[src/rtl/lifo_arbiter.sv]
// lifo_arbiter: two-client round-robin arbiter in front of a single LIFO.
// Tracks LIFO occupancy, rejects push-when-full / pop-when-empty, returns
// one-cycle response strobes, and sequences LIFO reset/flush via an FSM.
// Optional feature: define LIFO_ARBITER_ERR_CNT_EN to enable the saturating
// rejected-request counter on err_cnt_o (tied to zero otherwise).
module lifo_arbiter #(
    parameter int DWIDTH = 8,
    parameter int AWIDTH = 4
) (
    input  logic              clk_i,
    input  logic              arst_n_i,
    input  logic              flush_i,
    input  logic              c0_req_valid_i,
    input  logic              c0_req_write_i,
    input  logic [DWIDTH-1:0] c0_req_data_i,
    output logic              c0_req_ready_o,
    output logic              c0_rsp_valid_o,
    output logic [DWIDTH-1:0] c0_rsp_data_o,
    output logic              c0_rsp_err_o,
    input  logic              c1_req_valid_i,
    input  logic              c1_req_write_i,
    input  logic [DWIDTH-1:0] c1_req_data_i,
    output logic              c1_req_ready_o,
    output logic              c1_rsp_valid_o,
    output logic [DWIDTH-1:0] c1_rsp_data_o,
    output logic              c1_rsp_err_o,
    output logic              lifo_srst_o,
    output logic              lifo_wrreq_o,
    output logic              lifo_rdreq_o,
    output logic [DWIDTH-1:0] lifo_data_o,
    input  logic [DWIDTH-1:0] lifo_q_i,
    output logic [AWIDTH:0]   usedw_o,
    output logic [7:0]        err_cnt_o
);

    typedef enum logic [1:0] {
        ST_INIT  = 2'b00,
        ST_RUN   = 2'b01,
        ST_FLUSH = 2'b10
    } state_t;

    // Occupancy value meaning "LIFO full" (2**AWIDTH).
    localparam logic [AWIDTH:0] USEDW_FULL = {1'b1, {AWIDTH{1'b0}}};
    localparam logic [AWIDTH:0] USEDW_ONE  = {{AWIDTH{1'b0}}, 1'b1};

    state_t            state_r;
    state_t            state_nxt_s;
    logic              last_r;        // 1: client 1 was granted last
    logic [AWIDTH:0]   usedw_r;
    logic              gnt0_s;
    logic              gnt1_s;
    logic              any_gnt_s;
    logic              sel_write_s;
    logic [DWIDTH-1:0] sel_data_s;
    logic              push_ok_s;
    logic              pop_ok_s;
    logic              reject_s;
    logic              rsp_valid0_r;
    logic              rsp_valid1_r;
    logic              rsp_err0_r;
    logic              rsp_err1_r;
    logic              rsp_pop0_r;
    logic              rsp_pop1_r;

    // FSM state register.
    always_ff @(posedge clk_i or negedge arst_n_i) begin
        if (!arst_n_i) begin
            state_r <= ST_INIT;
        end else begin
            state_r <= state_nxt_s;
        end
    end

    // FSM next-state: INIT and FLUSH each last one cycle, flush_i leaves RUN.
    always_comb begin
        state_nxt_s = state_r;
        case (state_r)
            ST_INIT:  state_nxt_s = ST_RUN;
            ST_RUN: begin
                if (flush_i) begin
                    state_nxt_s = ST_FLUSH;
                end else begin
                    state_nxt_s = ST_RUN;
                end
            end
            ST_FLUSH: state_nxt_s = ST_RUN;
            default:  state_nxt_s = ST_INIT;
        endcase
    end

    // Round-robin grant: only in RUN without flush; ties go to the client not served last.
    always_comb begin
        gnt0_s = 1'b0;
        gnt1_s = 1'b0;
        if ((state_r == ST_RUN) && !flush_i) begin
            if (c0_req_valid_i && c1_req_valid_i) begin
                if (last_r) begin
                    gnt0_s = 1'b1;
                end else begin
                    gnt1_s = 1'b1;
                end
            end else begin
                gnt0_s = c0_req_valid_i;
                gnt1_s = c1_req_valid_i;
            end
        end else begin
            gnt0_s = 1'b0;
            gnt1_s = 1'b0;
        end
    end

    // Decode the granted request into a LIFO push, pop or rejection.
    always_comb begin
        any_gnt_s = gnt0_s | gnt1_s;
        if (gnt1_s) begin
            sel_write_s = c1_req_write_i;
            sel_data_s  = c1_req_data_i;
        end else begin
            sel_write_s = c0_req_write_i;
            sel_data_s  = c0_req_data_i;
        end
        push_ok_s = any_gnt_s &  sel_write_s & (usedw_r != USEDW_FULL);
        pop_ok_s  = any_gnt_s & ~sel_write_s & (usedw_r != {(AWIDTH+1){1'b0}});
        reject_s  = any_gnt_s & ~push_ok_s & ~pop_ok_s;
    end

    // Round-robin pointer moves only when a grant is issued.
    always_ff @(posedge clk_i or negedge arst_n_i) begin
        if (!arst_n_i) begin
            last_r <= 1'b1;
        end else if (gnt0_s) begin
            last_r <= 1'b0;
        end else if (gnt1_s) begin
            last_r <= 1'b1;
        end else begin
            last_r <= last_r;
        end
    end

    // Occupancy tracking; cleared whenever the LIFO is being reset or flushed.
    always_ff @(posedge clk_i or negedge arst_n_i) begin
        if (!arst_n_i) begin
            usedw_r <= {(AWIDTH+1){1'b0}};
        end else if ((state_r != ST_RUN) || flush_i) begin
            usedw_r <= {(AWIDTH+1){1'b0}};
        end else if (push_ok_s) begin
            usedw_r <= usedw_r + USEDW_ONE;
        end else if (pop_ok_s) begin
            usedw_r <= usedw_r - USEDW_ONE;
        end else begin
            usedw_r <= usedw_r;
        end
    end

    // Response strobes one cycle after a grant; kept through a flush, dropped by reset.
    always_ff @(posedge clk_i or negedge arst_n_i) begin
        if (!arst_n_i) begin
            rsp_valid0_r <= 1'b0;
            rsp_valid1_r <= 1'b0;
            rsp_err0_r   <= 1'b0;
            rsp_err1_r   <= 1'b0;
            rsp_pop0_r   <= 1'b0;
            rsp_pop1_r   <= 1'b0;
        end else begin
            rsp_valid0_r <= gnt0_s;
            rsp_valid1_r <= gnt1_s;
            rsp_err0_r   <= gnt0_s & reject_s;
            rsp_err1_r   <= gnt1_s & reject_s;
            rsp_pop0_r   <= gnt0_s & pop_ok_s;
            rsp_pop1_r   <= gnt1_s & pop_ok_s;
        end
    end

`ifdef LIFO_ARBITER_ERR_CNT_EN
    logic [7:0] err_cnt_r;

    // Saturating count of rejected requests; cleared only by reset.
    always_ff @(posedge clk_i or negedge arst_n_i) begin
        if (!arst_n_i) begin
            err_cnt_r <= 8'h00;
        end else if (reject_s && (err_cnt_r != 8'hFF)) begin
            err_cnt_r <= err_cnt_r + 8'h01;
        end else begin
            err_cnt_r <= err_cnt_r;
        end
    end

    assign err_cnt_o = err_cnt_r;
`else
    assign err_cnt_o = 8'h00;
`endif

    assign c0_req_ready_o = gnt0_s;
    assign c1_req_ready_o = gnt1_s;
    assign c0_rsp_valid_o = rsp_valid0_r;
    assign c1_rsp_valid_o = rsp_valid1_r;
    assign c0_rsp_err_o   = rsp_err0_r;
    assign c1_rsp_err_o   = rsp_err1_r;
    // LIFO read data arrives in the response cycle, so it is steered, not registered.
    assign c0_rsp_data_o  = rsp_pop0_r ? lifo_q_i : {DWIDTH{1'b0}};
    assign c1_rsp_data_o  = rsp_pop1_r ? lifo_q_i : {DWIDTH{1'b0}};
    assign lifo_srst_o    = (state_r != ST_RUN);
    assign lifo_wrreq_o   = push_ok_s;
    assign lifo_rdreq_o   = pop_ok_s;
    assign lifo_data_o    = push_ok_s ? sel_data_s : {DWIDTH{1'b0}};
    assign usedw_o        = usedw_r;

endmodule

[config.mk]
export PLATFORM = ihp-sg13g2
export DESIGN_NAME = lifo_arbiter
export DESIGN_NICKNAME = d
export VERILOG_FILES = /design/src/rtl/lifo_arbiter.sv
export SDC_FILE = /design/constraint.sdc
export NUM_CORES = 1
export LEC_CHECK = 0
export BUFFER_PORTS_ARGS = -buffer_cell sg13g2_buf_4
export CAP_MARGIN = 25
export CORE_ASPECT_RATIO = 1.1
export CORE_UTILIZATION = 30
export DETAILED_ROUTE_END_ITERATION = 7
export SETUP_SLACK_MARGIN = 0.1
export SYNTH_ARGS = -nofsm -noshare
export SYNTH_HDL_FRONTEND = slang
export SYNTH_SLANG_ARGS = --single-unit
[constraint.sdc]
create_clock -name clk_i -period 1.32 [get_ports clk_i]
set_input_delay 0.066 -clock clk_i [delete_from_list [all_inputs] [get_ports clk_i]]
set_output_delay 0.066 -clock clk_i [all_outputs]
set_load 0.1 [all_outputs]
==> flow_summary.json, run 1 <==
{
  "status": "finished, violations left",
  "violations": "setup timing",
  "comb_power_share_pct": 53.2,
  "first_global_vias": 1251,
  "finalPower_mw": 1.90,
  "die_y_microns": 117,
  "crit-reg2reg-capture": "usedw_o[0]",
  "ant_nets": 0,
  "cp.required_ps": 1250,
  "clock-sinks": 14,
  "syn_inst": 135,
  "critical_path_class": "reg2out",
  "std_cell_rows": 21,
  "critPathMaxStageDelay_ps": 200,
  "fin_crit_ps": 1340,
  "fin_ws_ps": -17.3,
  "via_per_inst": 5.39,
  "taps": 0,
  "grt-ovfl-total": 0,
  "hold_ws_ps": 104,
  "drt_iter0_drc": 146,
  "rsz0062_at_grt": "yes",
  "dr.pass1.iters": 4,
  "period_share_pct": 101,
  "cts_tree": "built",
  "clk_path_buf_depth": 2,
  "io_buffers": 68,
  "power_switching_uw": 759,
  "p_clk_share_pct": 9.2,
  "routed_wl_mm": 6.07,
  "maxCapViolations": 0,
  "ir_worst_vdd_uv": 2870,
  "clock_tree.root_cell": "buf_4",
  "setup_viol": 8,
  "slew_headroom_pct": 91.0,
  "antenna_found_initial": 0,
  "vias": 1244,
  "nNetsFinal": 263,
  "syn_area_sq_um": 1840,
  "intPower_mw": 1.14,
  "r2r_cells": 9,
  "die_area_sq_um": 12900,
  "p_leak_nw": 196,
  "ys_ff_latch": 14,
  "drc_errors": 0,
  "diodes": 0,
  "finalHoldViolations": 0,
  "die_width_microns": 110,
  "io_pins": 77,
  "synthDistinctLibCells": 29,
  "tightest_slew_ps": 225,
  "path_clk_slew_ps": 50,
  "drv_fanout": 0,
  "cts_buffers": 3,
  "yosysSeqAreaShare_pct": 37.2,
  "path_cells": "nor2b_2 -> buf_2 -> and4_1 -> o21ai_1 -> buf_4 -> a21oi_2 -> buf_8",
  "skew_ps": 2.41,
  "crit_fanout": 8,
  "critPathArrivalTime_ps": 1270,
  "grt_use_total_pct": 6.29,
  "start_kind": "flip-flop",
  "avgSynthCellArea_sq_um": 13.6,
  "r2r_slack_ps": 30,
  "final_max_slew_viol_count": 0,
  "wl_per_cell_microns": 26.3,
  "fillCellCount": 336,
  "swShare_pct": 39.9,
  "r2r-start": "state_r[0]",
  "start_util_pct": 31.2,
  "p_seq_share_pct": 37.6,
  "hold_buffers": 0,
  "grt_max_degree": 9,
  "power_density_nw_per_um2": 573,
  "synth_warnings": 1,
  "clk_latency_ps": 170,
  "core_area_sq_um": 5910,
  "areaGrowthSynthToFinish_pct": 80.0,
  "slowest_stage": "dfrbpq_1",
  "globalplace.congestion": 0.569,
  "grt_pass1_wl_mm": 8.99,
  "max_freq_mhz": 748,
  "critPathCaptureType": "output pin",
  "layout-drive-gt1-share_pct": 49.4,
  "ys.flop_type": "dfrbpq_1",
  "ctsHtreeMaxLevel": 1,
  "min-delay-path-class": "in2async",
  "dp_hpwl_mm": 4.86,
  "fin_util_pct": 56.1
}
final cells by class:
type	instances	area, sq um	share of cell area, %
Clock buffer	4	50.8	1.53
Inverter	8	67.1	2.03
Multi-Input combinational cell	100	1040	31.3
Sequential cell	14	693	20.9
Tie cell	8	58.1	1.75
Timing Repair Buffer	97	1410	42.5
per-stage QoR:
step | setup TNS [ps] | setup slack, ps | instance area, sq um | std cells
final | -93.6 | -17.3 | 3310 | 231
after floorplan | 0 | 7.41 | 1980 | 142
after detailed placement | 0 | 83.8 | 2900 | 208
after CTS | 0 | 75.3 | 3120 | 221
after global placement | 0 | 142 | 2900 | 208
after global routing | -873 | -106 | 3310 | 231
cells in the final DEF, fill, tap and decap left out, types with 3 or more instances in the layout:
cell type,synthesis,layout
buf_1,9,19
nor2b_1,4,4
nand4_1,7,7
buf_4,0,62
o21ai_1,4,4
and2_1,19,19
nand2_1,22,13
inv_1,7,5
nor2_1,11,11
a21oi_1,11,3
dfrbpq_1,14,10
tielo,1,8
nand2_2,0,9
mux2_1,3,3
buf_2,1,5
buf_8,1,14
a21oi_2,2,10
dfrbpq_2,0,4
flip-flops by register name, summed over array words and instances, names as in the netlist:
signal and flops:
c0_rsp_valid_o 1, rsp_pop0_r 1, c1_rsp_err_o 1, c0_rsp_err_o 1, last_r 1, state_r 2
rsp_pop1_r 1, usedw_o 5, c1_rsp_valid_o 1
critical path: cells and delay by family (launching register included):
kind / cells / cell delay [ps]
flops: 1 / 200
buf+inv: 3 / 370
compound gates: 2 / 200
simple gates: 2 / 320
cells in the mapped netlist, types with 2 or more instances:
master / number / area [sq um]
nand2_1: 22 / 160
and2_1: 19 / 172
dfrbpq_1: 14 / 686
a21oi_1: 11 / 99.8
nor2_1: 11 / 79.8
buf_1: 9 / 65.3
inv_1: 7 / 38.1
nand4_1: 7 / 76.2
nor2b_1: 4 / 36.3
o21ai_1: 4 / 36.3
mux2_1: 3 / 54.4
a21oi_2: 2 / 29.0
a22oi_1: 2 / 21.7
and4_1: 2 / 29.0
nand2b_1: 2 / 18.1
nor2b_2: 2 / 25.4
nor3_1: 2 / 18.1
per-layer routing:
metal	track usage, %	part of all wire, %	wire length [microns]
Metal2	16.8	51	3070
Metal3	9.36	44	2660
Metal4	0	5.5	336
Metal5	0	0.049	3
timing repair:
action	CTS	global route
setup buffers	9	10
resized for setup	11	17
setup endpoints to repair	11	17
pin swaps	4	9
kinds of logic (layout without fill, tap and decap cells):
group                  count (synthesis)  after routing  share of synthesized area, %
other                                  1              8                         0.394
buffers and inverters                 20            109                          10.4
muxes                                  3              3                          2.96
and+or+nand+nor                       76             76                          37.3
DFF                                   14             14                          37.2
AOI/OAI and AO/OA                     21             21                          11.6
how the worst max path moves through the flow:
stage / endpoint / slack [ps] / start
2_1_floorplan: usedw_o[3] / 7 / usedw_o[0]
6_report: lifo_data_o[2] / -20 / state_r[0]
3_5_place_dp: lifo_data_o[7] / 80 / state_r[0]
4_1_cts: lifo_data_o[7] / 80 / state_r[0]
3_3_place_gp: lifo_data_o[2] / 140 / state_r[0]
5_1_grt: lifo_data_o[1] / -110 / state_r[0]
power by group through the flow:
stage / clock network (mW) / registers, mW / logic [mW]
CTS: 0.180 / 0.713 / 0.906
detailed placement: 0 / 0.723 / 0.829
global placement: 0 / 0.719 / 0.820
floorplan: 0 / 0.828 / 0.543
finish: 0.176 / 0.714 / 1.01
global route: 0.195 / 0.720 / 1.07
Note: power is estimated with default switching activity, not from simulation.
==> inputs of run 2 (changes only) <==
--- a/config.mk
+++ b/config.mk
@@ -10,6 +10,7 @@
 export CORE_ASPECT_RATIO = 1.1
 export CORE_UTILIZATION = 30
 export DETAILED_ROUTE_END_ITERATION = 7
+export REMOVE_ABC_BUFFERS = 1
 export SETUP_SLACK_MARGIN = 0.1
 export SYNTH_ARGS = -nofsm -noshare
 export SYNTH_HDL_FRONTEND = slang
==> run 2 against run 1 <==
Against the previous run:
- the flow now finishes without violations
- register-to-register slack gained 50 ps
- utilization shrank 2.4 points
- non-clock buffer count shrank 5
- combinational power shrank 8%
- critical endpoint is now usedw_o[4]
- clock skew grew 5.3 ps
- global-route usage shrank 0.21 points
- power shrank 4.8%
==> flow_summary.json, run 2 (synthesis results as in run 1) <==
{
  "swShare_pct": 40.7,
  "drv_fanout": 0,
  "diodes": 0,
  "comb_power_share_pct": 51.4,
  "metal4_usage_pct": 0.150,
  "hold_buffers": 0,
  "setup_viol": 0,
  "grt-ovfl-total": 0,
  "start_util_pct": 31.2,
  "std_cell_rows": 21,
  "path_cells": "nor2b_2 -> buf_1 -> nand4_1 -> buf_1 -> nor2_1 -> or3_1 -> and3_1",
  "io_buffers": 68,
  "crit_fanout": 5,
  "r2r_cells": 7,
  "p_leak_nw": 199,
  "cts_buffers": 3,
  "die_width_microns": 110,
  "finalHoldViolations": 0,
  "fin_crit_ps": 1240,
  "drc_errors": 0,
  "vias": 1217,
  "tightest_slew_ps": 232,
  "cp_num_buf_inv": 2,
  "die_y_microns": 117,
  "grt_use_total_pct": 6.08,
  "metal3_usage_pct": 9.50,
  "p_clk_share_pct": 9.5,
  "areaGrowthSynthToFinish_pct": 72.2,
  "clk_latency_ps": 180,
  "largest_reg_flops": 5,
  "cp.required_ps": 1380,
  "p_seq_share_pct": 39.1,
  "ff_latch_area_sq_um": 688,
  "final_max_slew_viol_count": 0,
  "maxCapViolations": 0,
  "final_area_sq_um": 3170,
  "intPower_mw": 1.07,
  "slowest_stage": "nand4_1",
  "nNetsFinal": 258,
  "place_area_sq_um": 2800,
  "ir_worst_vdd_uv": 3300,
  "max_freq_mhz": 807,
  "clk_path_buf_depth": 2,
  "taps": 0,
  "first_global_vias": 1168,
  "clock-sinks": 14,
  "power_switching_uw": 736,
  "io_pins": 77,
  "path_clk_slew_ps": 50,
  "min-delay-path-class": "in2async",
  "dp_hpwl_mm": 4.78,
  "grt_pass1_wl_mm": 8.50,
  "period_share_pct": 93.9,
  "drt_iter0_drc": 159,
  "cts_tree": "built",
  "cpMostUsedCell": "buf_1",
  "fillCellCount": 344,
  "start_kind": "flip-flop",
  "critPathMaxStageDelay_ps": 230,
  "status": "finished, final reports clean",
  "routed_wl_mm": 5.97,
  "grt-busiest-layer": "Metal2",
  "die_area_sq_um": 12900,
  "dr.pass1.iters": 4,
  "hold_ws_ps": 101,
  "critical_path_class": "reg2reg",
  "slew_headroom_pct": 90.8,
  "wl_per_cell_microns": 26.6,
  "critPathArrivalTime_ps": 1300,
  "finalPower_mw": 1.81,
  "crit_family": "simple AND/OR/NAND/NOR gates",
  "skew_ps": 7.67,
  "core_area_sq_um": 5910,
  "groute.layer.metal2.usage_pct": 15.5,
  "antenna_found_initial": 0,
  "via_per_inst": 5.41,
  "rsz0062_at_grt": "yes",
  "layout_commonest_cell": "buf_4",
  "clock_tree.root_cell": "buf_4",
  "ctsHtreeMaxLevel": 1,
  "multi_input_area_sq_um": 1030,
  "path_depth": 7,
  "grt_max_degree": 9,
  "critPathCaptureType": "flip-flop",
  "fin_util_pct": 53.7,
  "final_cell_mix": "62 x buf_4, 19 x and2_1, 18 x buf_1, 15 x nand2_1, 13 x dfrbpq_1",
  "power_density_nw_per_um2": 571,
  "layout-drive-gt1-share_pct": 46.2,
  "ant_nets": 0,
  "globalplace.congestion": 0.574
}
-- run 2: final timing paths --
check	start	to	slack [ps]
min reg2reg	state_r[0]	state_r[0]	320
max reg2reg	state_r[0]	usedw_o[4]	80
max in group asynchronous	arst_n_i	c1_rsp_valid_o	930
min	arst_n_i	usedw_o[2]	100
min in group clk_i	flush_i	usedw_o[4]	120
max	state_r[0]	usedw_o[4]	80
-- run 2: cell type report --
cell class | instances | share of cell area [%]
Multi-Input combinational cell | 100 | 32.6
Inverter | 8 | 1.60
Timing Repair Buffer | 92 | 40.9
Sequential cell | 14 | 21.7
Tie cell | 8 | 1.83
Clock buffer | 3 | 1.37
-- run 2: worst register-to-register path: stages, from the launching register on --
cell and delay, ps:
dfrbpq_1 180, nor2b_2 140, buf_1 140, nand4_1 230, buf_1 130, nor2_1 90
or3_1 100, and3_1 120
-- run 2: routing by layer --
metal   vias up  share of wire [%]  routed length (microns)
Metal5        -                  0                        0
Metal4        0                4.1                      245
Metal3       45                 47                     2780
Metal2      545                 49                     2950
Metal1      627                  -                        -
-- run 2: power groups by stage --
stage	combinational, mW	sequential [mW]	clock, mW
floorplan	0.441	0.829	0
global placement	0.802	0.715	0
detailed placement	0.810	0.717	0
CTS	0.883	0.706	0.172
global route	0.981	0.713	0.189
finish	0.930	0.708	0.171
-- run 2: repair_timing --
action	in CTS	in global routing
pin swaps	7	11
setup endpoints to repair	10	16
gates resized for setup	19	18
setup buffers	10	6
-- run 2: metrics by stage --
step                cells  setup slack (ps)  TNS [ps]
global route          225              11.2         0
CTS                   219              74.2         0
finish                225              81.2         0
floorplan             130              -826     -7490
detailed placement    206              77.7         0
global placement      206               144         0
==> inputs of run 3 (changes only) <==
--- a/config.mk
+++ b/config.mk
@@ -9,6 +9,7 @@
 export CAP_MARGIN = 25
 export CORE_ASPECT_RATIO = 1.1
 export CORE_UTILIZATION = 30
+export CTS_CLUSTER_SIZE = 8
 export DETAILED_ROUTE_END_ITERATION = 7
 export REMOVE_ABC_BUFFERS = 1
 export SETUP_SLACK_MARGIN = 0.1
==> constraint.sdc (replaced) <==
create_clock -name clk_i -period 1.03 [get_ports clk_i]
set_input_delay 0.0515 -clock clk_i [delete_from_list [all_inputs] [get_ports clk_i]]
set_output_delay 0.0515 -clock clk_i [all_outputs]
set_load 0.1 [all_outputs]
==> run 3 against run 2 <==
Against the previous run:
- the run now ends with setup timing unresolved
- global-route usage up 1.0 points
- register-to-register slack lost 340 ps
- utilization rose by 6.8 points
- via count rose by 12%
- largest cell class unchanged
- clock power rose by 27%
- highest routed layer is now Metal5
- worst hold slack worse by 16 ps
- first-iteration DRC count fell by 7.5%
- wire length grew 11%
- sequential share of layout area decreased by 2.5 points
==> flow_summary.json, run 3 (synthesis results as in run 1) <==
{
  "finalPower_mw": 2.64,
  "grt-ovfl-total": 0,
  "critPathArrivalTime_ps": 1240,
  "die_y_microns": 117,
  "wl_metal2_mm": 3.49,
  "drc_errors": 0,
  "ff_latch_area_sq_um": 686,
  "drt_iter0_drc": 147,
  "areaGrowthSynthToFinish_pct": 94.0,
  "layout-drive-gt1-share_pct": 43.9,
  "r2r-start": "state_r[0]",
  "vias": 1359,
  "final_max_slew_viol_count": 0,
  "ant_nets": 0,
  "fin_ws_ps": -263,
  "rsz0062_at_grt": "yes",
  "critPathCaptureType": "output pin",
  "globalplace.congestion": 0.598,
  "slew_headroom_pct": 93.7,
  "grt_pass1_wl_mm": 10.1,
  "p_clk_share_pct": 8.2,
  "wl_metal3_mm": 2.91,
  "min-delay-path-class": "in2async",
  "cp.required_ps": 980,
  "tns_ps": -4250,
  "intPower_mw": 1.60,
  "crit-reg2reg-capture": "rsp_pop0_r",
  "final_cell_mix": "59 x buf_4, 35 x buf_1, 21 x nand2_1, 19 x and2_1, 14 x dfrbpq_1",
  "wl_per_cell_microns": 26.1,
  "diodes": 0,
  "critPathLaunch": "state_r[0]",
  "skew_ps": 8.14,
  "grt_use_total_pct": 7.09,
  "dr.pass1.iters": 4,
  "clock_tree.root_cell": "buf_4",
  "max_freq_mhz": 774,
  "cts_tree": "built",
  "clk_latency_ps": 180,
  "taps": 0,
  "nNetsFinal": 286,
  "io_pins": 77,
  "violations": "setup timing",
  "path_clk_slew_ps": 50,
  "ir_worst_vdd_uv": 6430,
  "multi_input_area_sq_um": 1020,
  "fillCellCount": 334,
  "dp_hpwl_mm": 5.07,
  "clock-sinks": 14,
  "p_seq_share_pct": 34.0,
  "crit_fanout": 8,
  "period_share_pct": 125,
  "layout_commonest_cell": "buf_4",
  "start_kind": "flip-flop",
  "via_per_inst": 5.37,
  "grt_max_degree": 9,
  "placedCellCount": 227,
  "core_area_sq_um": 5910,
  "largest_reg_flops": 5,
  "maxCapViolations": 0,
  "p_leak_nw": 182,
  "power_density_nw_per_um2": 739,
  "status": "finished, violations left",
  "routed_wl_mm": 6.60,
  "stdcell_count": 253,
  "die_width_microns": 110,
  "tightest_slew_ps": 158,
  "r2r_cells": 11,
  "fin_crit_ps": 1290,
  "die_area_sq_um": 12900,
  "cts_buffers": 3,
  "r2r_slack_ps": -260,
  "setup_viol": 21,
  "hold_buffers": 0,
  "std_cell_rows": 21,
  "metal4_length_microns": 205,
  "antenna_found_initial": 0,
  "power_switching_mw": 1.04,
  "clk_path_buf_depth": 2,
  "io_buffers": 68,
  "start_util_pct": 31.2,
  "comb_power_share_pct": 57.8,
  "swShare_pct": 39.3,
  "drv_fanout": 0,
  "finalHoldViolations": 0,
  "critical_path_class": "reg2out",
  "ctsHtreeMaxLevel": 1,
  "first_global_vias": 1417
}
==> run 3: power by group through the flow <==
stage / clock network, mW / logic, mW / registers, mW
final: 0.218 / 1.52 / 0.897
after global routing: 0.243 / 1.60 / 0.903
after CTS: 0.221 / 1.37 / 0.897
after detailed placement: 0 / 1.15 / 0.907
after global placement: 0 / 1.13 / 0.906
after floorplan: 0 / 0.565 / 1.06
==> run 3: timing repair <==
action	4_1_cts	5_1_grt
gates resized for setup	38	13
pin swaps	6	2
setup endpoints to repair	21	25
setup buffers	20	3
==> run 3: layer usage <==
layer	share of wire, %	global-route usage, %
Metal2	53	19.0
Metal3	44	10.5
Metal4	3.1	0
Metal5	0.045	0
==> run 3: critical path: stages, from the launching register on <==
cell	delay (ps)
dfrbpq_1	190
nor2b_2	150
buf_2	110
and4_1	160
o21ai_1	100
buf_4	130
a21oi_2	100
buf_8	130
==> run 3: worst max-delay path by stage <==
stage                endpoint  cells past startpoint
2_1_floorplan  lifo_data_o[0]                      5
3_3_place_gp   lifo_data_o[0]                      7
4_1_cts        lifo_data_o[0]                      7
6_report       lifo_data_o[1]                      7
5_1_grt        lifo_data_o[1]                      7
3_5_place_dp   lifo_data_o[0]                      7
==> run 3: per-stage QoR <==
stage | hold slack [ps] | utilization (%) | worst slack, ps | cell area [sq um]
after detailed placement | 273 | 50.4 | -100 | 2980
after floorplan | 149 | - | -1100 | 1750
after CTS | 85.5 | 58.8 | -229 | 3470
after global placement | 271 | 50.4 | -43.4 | 2980
after global routing | 79.4 | 60.5 | -345 | 3570
final | 85.3 | 60.5 | -263 | 3570
==> run 3: layout make-up <==
cell class              instances  area share (%)
multi-input cells             100            28.5
flip-flops and latches         14            19.2
tie cells                       8            1.63
inverters                       8            1.83
repair buffers                120            47.6
clock buffers                   3            1.22
